`src/rtl/cmt_reset_sequencer.sv`:
```
// Clock tile reset sequencer: pulses the tile reset, qualifies lock,
// then releases the capture, filter and output domain resets in order.
module cmt_reset_sequencer #(
  parameter int CMT_RST_CYCLES = 8,
  parameter int LOCK_TIMEOUT   = 1024,
  parameter int STABLE_CYCLES  = 16,
  parameter int RELEASE_GAP    = 4,
  parameter int CNT_W          = 12
) (
  input  logic       CLK_IN1,
  input  logic       RST_N,
  input  logic       LOCKED,
  output logic       CMT_RESET,
  output logic [2:0] DOM_RST_N,
  output logic       READY,
  output logic [3:0] RETRY_CNT,
  output logic [2:0] STATE
);

  typedef enum logic [2:0] {
    S_CMT_RST   = 3'd0,
    S_WAIT_LOCK = 3'd1,
    S_STABLE    = 3'd2,
    S_REL       = 3'd3,
    S_RUN       = 3'd4
  } state_t;

  localparam logic [CNT_W-1:0] RST_LAST = CNT_W'(CMT_RST_CYCLES - 1);
  localparam logic [CNT_W-1:0] TO_LAST  = CNT_W'(LOCK_TIMEOUT - 1);
  localparam logic [CNT_W-1:0] STB_LAST = CNT_W'(STABLE_CYCLES - 1);
  localparam logic [CNT_W-1:0] GAP_LAST = CNT_W'(RELEASE_GAP - 1);

  state_t           state;
  logic [CNT_W-1:0] cnt;
  logic             lk_q1;
  logic             lk_s;

  assign STATE = state;

  // LOCKED comes from the tile's own clocking; bring it in here
  always_ff @(posedge CLK_IN1 or negedge RST_N) begin
    if (!RST_N) begin
      lk_q1 <= 1'b0;
      lk_s  <= 1'b0;
    end else begin
      lk_q1 <= LOCKED;
      lk_s  <= lk_q1;
    end
  end

  always_ff @(posedge CLK_IN1 or negedge RST_N) begin
    if (!RST_N) begin
      state     <= S_CMT_RST;
      cnt       <= '0;
      CMT_RESET <= 1'b1;
      DOM_RST_N <= 3'b000;
      READY     <= 1'b0;
      RETRY_CNT <= 4'd0;
    end else begin
      unique case (state)
        S_CMT_RST: begin
          CMT_RESET <= 1'b1;
          if (cnt == RST_LAST) begin
            state     <= S_WAIT_LOCK;
            cnt       <= '0;
            CMT_RESET <= 1'b0;
          end else begin
            cnt <= cnt + 1'b1;
          end
        end
        S_WAIT_LOCK: begin
          if (lk_s) begin
            state <= S_STABLE;
            cnt   <= '0;
          end else if (cnt == TO_LAST) begin
            if (RETRY_CNT != 4'hF)
              RETRY_CNT <= RETRY_CNT + 4'd1;
            state     <= S_CMT_RST;
            cnt       <= '0;
            CMT_RESET <= 1'b1;
          end else begin
            cnt <= cnt + 1'b1;
          end
        end
        S_STABLE: begin
          if (!lk_s) begin
            state <= S_WAIT_LOCK;
            cnt   <= '0;
          end else if (cnt == STB_LAST) begin
            state     <= S_REL;
            cnt       <= '0;
            DOM_RST_N <= 3'b001;
          end else begin
            cnt <= cnt + 1'b1;
          end
        end
        S_REL: begin
          if (!lk_s) begin
            state     <= S_WAIT_LOCK;
            cnt       <= '0;
            DOM_RST_N <= 3'b000;
            READY     <= 1'b0;
          end else if (cnt == GAP_LAST) begin
            cnt <= '0;
            if (!DOM_RST_N[1]) begin
              DOM_RST_N <= 3'b011;
            end else begin
              DOM_RST_N <= 3'b111;
              READY     <= 1'b1;
              state     <= S_RUN;
            end
          end else begin
            cnt <= cnt + 1'b1;
          end
        end
        S_RUN: begin
          if (!lk_s) begin
            state     <= S_WAIT_LOCK;
            cnt       <= '0;
            DOM_RST_N <= 3'b000;
            READY     <= 1'b0;
          end
        end
        default: begin
          state     <= S_CMT_RST;
          cnt       <= '0;
          CMT_RESET <= 1'b1;
          DOM_RST_N <= 3'b000;
          READY     <= 1'b0;
        end
      endcase
    end
  end

endmodule

```
`config.mk`:
```
export PLATFORM = asap7
export DESIGN_NAME = cmt_reset_sequencer
export DESIGN_NICKNAME = d
export VERILOG_FILES = /design/src/rtl/cmt_reset_sequencer.sv
export SDC_FILE = /design/constraint.sdc
export NUM_CORES = 1
export LEC_CHECK = 0
export BUFFER_PORTS_ARGS = -buffer_cell BUFx2_ASAP7_75t_R
export CAP_MARGIN = 20
export CORE_ASPECT_RATIO = 0.9
export CORE_MARGIN = 1.2
export CORE_UTILIZATION = 50
export CORNER = BC
export DETAILED_ROUTE_END_ITERATION = 8
export PLACE_DENSITY = 0.7
export REMOVE_ABC_BUFFERS = 1
export SLEW_MARGIN = 20
export SYNTH_ARGS = -nofsm -noshare
export SYNTH_HDL_FRONTEND = slang
export SYNTH_SLANG_ARGS = --single-unit
```
`constraint.sdc`:
```
# times in ps, capacitances in fF
create_clock -name CLK_IN1 -period 500 [get_ports CLK_IN1]
set_clock_uncertainty 20 [all_clocks]
set_input_delay 25 -clock CLK_IN1 [delete_from_list [all_inputs] [get_ports CLK_IN1]]
set_output_delay 25 -clock CLK_IN1 [all_outputs]
set_load 1 [all_outputs]
```
== Yosys cells after proc, flatten, opt, wreduce, memory -nomap -nowiden ==
Cells that the tools add are included.
Cells by class
  equality and inequality tests: 19
  reductions and logical operators: 9
  mux-type cells: 35
  bitwise gates (word level): 4
  add/sub/neg operators: 2
Operator list (number)
  $mux W12: 8
  $pmux W12 S5: 1
  $mux W3: 15
  $pmux W3 S5: 1
  $add A12 B1 Y12 const B: 1
  $eq A12 B10 Y1 const B: 1
  $eq A12 B2 Y1 const B: 1
  $eq A12 B3 Y1 const B: 1
  $eq A12 B4 Y1 const B: 1
  $ne A2 B2 Y1 const B: 6
  $ne A3 B3 Y1 const B: 4
  $pmux W3 S4: 1
  $reduce_and A4 Y1: 2
  $mux W1: 7
  $eq A3 B2 Y1 const B: 2
  $pmux W1 S3: 2
  $reduce_and A6 Y1: 1
  $reduce_or A3 Y1: 2
  $reduce_and A5 Y1: 1
  $add A4 B1 Y4 const B: 1
  $ne A4 B4 Y1 const B: 1
  $not A1 Y1: 4
  $eq A3 B1 Y1 const B: 1
  $eq A3 B3 Y1 const B: 1
  3 further kinds: 3
Storage, ports and cells
  input port bits: 3
  output and inout bits: 12
  word-level logic and storage cells: 77
  register bits after elaboration: 26

== Logic depth before layout (Yosys ltp) ==
Gate-level depths: netlist of the first run.
  depth after elaboration: 4
  gate-level depth with buffers: 8
  mapped depth without buffers: 5

== Least setup slack after synthesis of the first run ==
Ideal clock, no wire load.
  path type: flip-flop to flip-flop
  start: register cnt[4]
  end: register state[2], in the netlist STATE[2]
  period minus slack after synthesis: 232.1 ps
  stages on the path, launching flop included: 7
  slack: 267.9 ps
  library setup time: 14.6 ps
  path buffers: 1
  arrival time: 197.5 ps
  cell sequence: DFFASRHQNx1 > AND4x1 > AND5x2 > OA222x2 > BUFx6f > AND4x1 > OR2x2
On the way
  cells in the longest elaborated chain, start to end: 3
RTL lines
  from (decl): line 34  | logic [CNT_W-1:0] cnt;
  from (signal assigned): line 68  | cnt <= cnt + 1'b1;
  from (signal assigned): line 82  | cnt <= cnt + 1'b1;
  from (signal assigned): line 94  | cnt <= cnt + 1'b1;
  $eq A12 B4 Y1, or another cell as far along: line 89  | end else if (cnt == STB_LAST) begin
  $ne A3 B3 Y1 (no line) / $ne A2 B2 Y1 (equally long branches)
  $reduce_and A6 Y1 (no line) (*)
  to (signal assigned): line 87  | state <= S_WAIT_LOCK;
  to (signal assigned): line 90  | state <= S_REL;
  to (signal assigned): line 99  | state <= S_WAIT_LOCK;
  to (decl): line 33  | state_t state;
Mark *: on every way between the ends. The rest lies on a longest branch, timed or not.
A chain may end at the register's enable or synchronous reset.

== Final worst setup path of the first run ==
  start: register state[2], in the netlist STATE[2]
  end: register cnt[7]
On the way
  cells in the longest elaborated chain, start to end: 2
RTL lines
  from (signal assigned): line 53  | state <= S_CMT_RST;
  from (signal assigned): line 64  | state <= S_WAIT_LOCK;
  from (signal assigned): line 73  | state <= S_STABLE;
  $eq A3 B3 Y1, or another cell as far along: line 60  | unique case (state)
  $pmux W12 S5 / $ne A2 B2 Y1 (equally long branches)
Parallel ways exist; a longest one is shown, timed or not.

==> reports/qor.txt, run 1 <==
vias in the first global route: 1660
pwr/cell area: 10500 nW/µm²
final setup fails: 0
top-area cell type share of the netlist area: 39.5%
reg2reg start: STATE[2]
Crit path arrival time: 279 ps
reg2reg end: cnt[7]
die area: 89.6 µm²
CTS Root Cell: BUFx2
hold endpoint: lk_s
clock power share: 13.9%
initial core utilization: 52.0%
hold depth: 1
Final Hold Vio Count: 0
Synth warnings: 1
syn_area_per_cell: 0.136 µm²
fin util: 58.5%
vias per cell: 6.51
unrepaired setup endpoints after global routing: no
Worst slew margin: 74.3%
Fin Setup TNS: 0 ps
P&R area growth vs syn: 12.5%
placed cell count: 257
layout net count: 227
Fill cells: 265
f_max: 3.63 GHz
sequential area share after synthesis: 39.5%
antenna-violating nets left: 0
Initial DRC Count: 42
TritonCTS clock tree: built
Worst Setup Start Kind: register
Overall Power: 0.296 mW
data required time of the worst path: 504 ps
R2R cell count: 5
worst-path maximum fanout: 19
leakage power: 13.0 nW
biggest area consumer among synthesized cells: DFFASRHQNx1
CP top delay family: flip-flops
Peak VDD IR: 2.55 mV
Comb power frac: 53.3%
total number of vias: 1763
DRC: 0
H-tree Lvls: 1
Sw Ratio: 45.2%
die height: 9.10 µm
port buffer count: 14
DRT Pass-1 Iters: 4
Commonest cells post-synth: INVx1 (27), DFFASRHQNx1 (26), NAND2x1 (12)
final estimated routing congestion in global placement: 0.520
synth top area cells: DFFASRHQNx1 (40%), INVx1 (4.7%), AOI22x1 (4.7%)
die width: 9.84 µm
Worst Hold Launch: lk_q1
Max Root-Sink Buffers: 2
GR Overflow Total: 0
share of layout cells above drive strength 1: 23.8%
Setup crit end kind: register
dominant synthesized flop cell: DFFASRHQNx1
critical path class: register to register
Synth Cell Area: 24.9 µm²
Cell Chain, Critical Path: INVx1 -> OR4x1 -> OA222x2 -> NAND2x1 -> AO32x1
Least-Margin Pin Slew: 82.3 ps
Max Cap Viol: 0
Buf/Inv on CP: 1
num rows: 24
clock-pin slew on the worst setup and hold paths: 34 ps
register cell area after layout: 9.86 µm²
post-DR wirelength/cell: 1.59 µm
Hold Crit Class: register to register
GRT Resource Usage Total: 6.24%
WL final: 430 µm
largest net degree at the start of global routing: 26
area of the multi-input gates: 12.3 µm²
min Tclk post-route: 275 ps
TritonCTS Buffers: 3
first-pass GRT wire length: 732 µm
Yosys cell types: 34
Flop pwr share: 32.8%
R2R Setup Slk: 225 ps
post-DP HPWL: 316 µm
post-route insts no fill: 271
worst skew pair latency: 38 ps
diode count: 0
top-count cell post-synth: INVx1
#FFs+latches synth: 26
Internal Power: 0.162 mW
Cells after Synth: 183
crit share post-route: 55.1%
Core Footprint: 47.9 µm²
# IOs: 15
sinks on the clock net: 26
Slew Limit Fails: 0
CP peak stage delay: 75 ps
Crit-path slowest cell: DFFASRHQNx1
ys async rst share: 100%
Sw Pwr: 0.134 mW
status: complete, no violations
-- worst reg2reg max path, stage delays in order, from the launching register on --
cell,delay [ps]
DFFASRHQNx1,75
INVx1,36
OR4x1,36
OA222x2,43
NAND2x1,29
AO32x1,22
-- power by group through the flow --
stage               combinational [mW]  sequential (mW)  clock [mW]
detailed placement               0.156           0.0991           0
CTS                              0.158           0.0971      0.0420
global placement                 0.155           0.0984           0
global route                     0.166           0.0984      0.0442
finish                           0.157           0.0970      0.0411
floorplan                        0.131           0.0961           0
-- layout by cell type, fill, tap and decap left out, drive strengths merged, types with 2 or more instances in the layout --
cell type	n
BUF	28
INV	27
DFFASRHQN	26
TIEHI	26
NAND2	13
AO21	13
OR3	10
NOR2	10
OR4	9
AND4	8
AOI22	8
OR2	6
AO32	6
OA21	5
AOI21	5
AND3	5
AND2	3
NOR3	2
OAI21	2
AO22	2
OR5	2
-- kinds of logic after synthesis --
family                 after synthesis  synth area share [%]
flip-flops                          26                  39.5
AO/OA/AOI/OAI                       45                  21.1
buffers and inverters               40                  10.9
AND/OR/NAND/NOR                     70                  27.7
other                                1                 0.175
XOR/XNOR                             1                 0.643
-- worst max-delay path by stage --
| stage | from | endpoint | slack (ps) | cells past startpoint |
|---|---|---|---|---|
| finish | STATE[2] | cnt[7] | 225 | 5 |
| global route | STATE[2] | cnt[5] | 220 | 5 |
| CTS | STATE[2] | cnt[7] | 229 | 5 |
| detailed placement | STATE[2] | STATE[1] | 235 | 5 |
| global placement | STATE[2] | cnt[3] | 239 | 5 |
| floorplan | STATE[2] | cnt[5] | 252 | 5 |
-- stage by stage --
stage / instance area, µm² / hold WS [ps] / worst slack, ps
final: 28.0 / 9.12 / 225
after global routing: 28.0 / 10.2 / 220
after detailed placement: 26.9 / 6.57 / 235
after floorplan: 24.5 / -20.8 / 252
after global placement: 26.9 / 6.22 / 239
after CTS: 28.0 / 10.5 / 229
-- per-layer routing --
metal / GRT usage (%) / wire, µm
M6: 0 / 0
M3: 13.1 / 221
M5: 1.52 / 8
M2: 14.1 / 171
M7: 0 / 0
M4: 1.34 / 28
-- sequential cells by signal, indices dropped and copies added, names as in the netlist --
register,cells
DOM_RST_N,3
RETRY_CNT,4
STATE,3
cnt,12
CMT_RESET,1
lk_s,1
READY,1
lk_q1,1
-- final cells by class --
type | instances | share of cell area [%]
clock buffers | 4 | 1.40
inverters | 27 | 4.21
multi-input cells | 116 | 43.9
flip-flops and latches | 26 | 35.2
well taps | 48 | 4.99
tie cells | 26 | 4.06
repair buffers | 24 | 6.24
-- timing repair --
item | in CTS | in global routing
gates resized for setup | 0 | 0
setup buffers | 0 | 0
hold buffers | 10 | 0
hold endpoints to repair | 27 | 0
setup endpoints to repair | 0 | 0
No activity file was read; power rests on OpenSTA's default activity.
==> inputs of run 2 (changes only) <==
--- a/config.mk
+++ b/config.mk
@@ -12,7 +12,7 @@
 export CORE_UTILIZATION = 50
 export CORNER = BC
 export DETAILED_ROUTE_END_ITERATION = 8
-export PLACE_DENSITY = 0.7
+export PLACE_DENSITY = 0.73
 export REMOVE_ABC_BUFFERS = 1
 export SLEW_MARGIN = 20
 export SYNTH_ARGS = -nofsm -noshare
==> constraint.sdc (replaced) <==
# times in ps, capacitances in fF
create_clock -name CLK_IN1 -period 240 [get_ports CLK_IN1]
set_clock_uncertainty 20 [all_clocks]
set_input_delay 12 -clock CLK_IN1 [delete_from_list [all_inputs] [get_ports CLK_IN1]]
set_output_delay 12 -clock CLK_IN1 [all_outputs]
set_load 1 [all_outputs]
==> reports/qor.txt, run 2 (synthesis gave the netlist of run 1 again) <==
final setup margin: 2.55 ps
number of flip-flops in the largest register: 12
num rows: 24
M3 WL: 249 µm
Cell Chain, Critical Path: OR5x1 -> OR3x1 -> OR3x1 -> OR4x1 -> NAND2x1
diode count: 0
die height: 9.10 µm
Crit-path slowest cell: DFFASRHQNx1
vias per cell: 6.54
TritonCTS Buffers: 3
leakage power: 17.5 nW
share of layout cells above drive strength 1: 34.5%
fin area: 31.2 µm²
worst-path maximum fanout: 5
CTS Root Cell: BUFx2
Worst slew margin: 73.3%
GR Overflow Total: 0
Fin Setup TNS: 0 ps
pwr/cell area: 22000 nW/µm²
GRT Resource Usage Total: 6.96%
die width: 9.84 µm
crit share post-route: 98.9%
pre-CTS setup slack: 5.03 ps
status: complete, no violations
# IOs: 15
H-tree Lvls: 1
Final Hold Vio Count: 0
Initial DRC Count: 37
first-pass GRT wire length: 808 µm
Max Cap Viol: 0
Largest regs: cnt (12), RETRY_CNT (4)
placed cell count: 283
most common cell after layout, fill and taps aside: BUFx3
WL final: 504 µm
Top cell by count, worst path: OR3x1
total number of vias: 2001
Setup crit end kind: register
layout net count: 263
data required time of the worst path: 243 ps
Max Root-Sink Buffers: 2
M4 wire len: 48 µm
post-DR wirelength/cell: 1.65 µm
DRC: 0
clock-pin slew on the worst setup and hold paths: 31 ps
antenna-violating nets left: 0
TritonCTS clock tree: built
DP Area: 29.3 µm²
Worst Setup Start Kind: register
Least-Margin Pin Slew: 85.4 ps
post-DP HPWL: 355 µm
final setup fails: 0
Most flops, register: cnt
final estimated routing congestion in global placement: 0.531
DRT Pass-1 Iters: 3
most frequent cells in the layout: BUFx3 (35), INVx1 (27), DFFASRHQNx1 (26), TIEHIx1 (26), BUFx2 (26)
vias in the first global route: 1755
die area: 89.6 µm²
clock power share: 9.2%
initial core utilization: 52.0%
Slew Limit Fails: 0
Peak VDD IR: 4.93 mV
Flop pwr share: 27.1%
critical path class: register to register
Sw Pwr: 0.299 mW
CP peak stage delay: 58 ps
P&R area growth vs syn: 25.0%
worst skew pair latency: 37 ps
Core Footprint: 47.9 µm²
Hold Crit Class: primary input to asynchronous set/reset pin
post-route insts no fill: 306
M2 WL: 199 µm
Sw Ratio: 43.6%
port buffer count: 14
Comb power frac: 63.7%
sinks on the clock net: 26
largest net degree at the start of global routing: 27
Internal Power: 0.387 mW
f_max: 4.21 GHz
Crit path arrival time: 240 ps
min Tclk post-route: 237 ps
## run 2: changes by cell type in the layout (fill, tap and decap cells not counted)
| cell | change |
|---|---|
| BUFx8 | -1 |
| BUFx6f | +2 |
| BUFx3 | +35 |
| BUFx2 | -1 |
| OR4x1 | -1 |
| OR4x2 | +1 |
## run 2: worst max-delay path: cells and delay by family, from the launching register on
family,cells,cell delay [ps]
simple gates,5,143
flops,1,58
## run 2: timing repair
item | in CTS | in global routing
hold buffers | 9 | 0
resized for setup | 0 | 1
endpoints found under the setup margin | 1 | 10
setup buffers | 2 | 9
pin swaps | 0 | 1
hold endpoints to repair | 27 | 0
## run 2: power groups by stage
stage	combinational [mW]	sequential [mW]	clock, mW
after global placement	0.399	0.192	0
after global routing	0.457	0.188	0.0675
after floorplan	0.274	0.200	0
after detailed placement	0.401	0.194	0
after CTS	0.413	0.188	0.0648
final	0.437	0.186	0.0630
## run 2: area by class of cell
class                      instances  area, µm²
timing repair buffer              60       5.03
inverter                          27       1.18
multi-input combinational        116       12.3
tap                               48       1.40
clock buffer                       3      0.219
sequential                        26       9.86
fill                             283       16.8
tie                               26       1.14
## run 2: stage by stage
stage	total power, mW	util (%)	hold WS (ps)
2_1_floorplan	0.474	-	-33.8
3_3_place_gp	0.592	61.1	-6.74
3_5_place_dp	0.595	61.1	-6.70
4_1_cts	0.665	63.3	10.2
5_1_grt	0.712	65.0	11.8
6_report	0.686	65.0	9.55
## run 2: worst paths after layout
check                            start            to  slack (ps)  cells past startpoint
worst max-delay path            cnt[1]  RETRY_CNT[3]           3                      5
max in group asynchronous        RST_N     CMT_RESET         146                      5
worst min register to register   lk_q1          lk_s          13                      1
worst max register to register  cnt[1]  RETRY_CNT[3]           3                      5
min in group CLK_IN1             lk_q1          lk_s          13                      1
worst min-delay path             RST_N        cnt[9]          10                      5
## run 2: layer usage
layer	track usage [%]	vias to the layer above	share of wire (%)
M1	-	767	-
M5	0.737	0	1.2
M4	1.83	10	9.5
M6	0	0	0
M3	14.3	142	49
M7	0	-	0
M2	16.7	1082	39
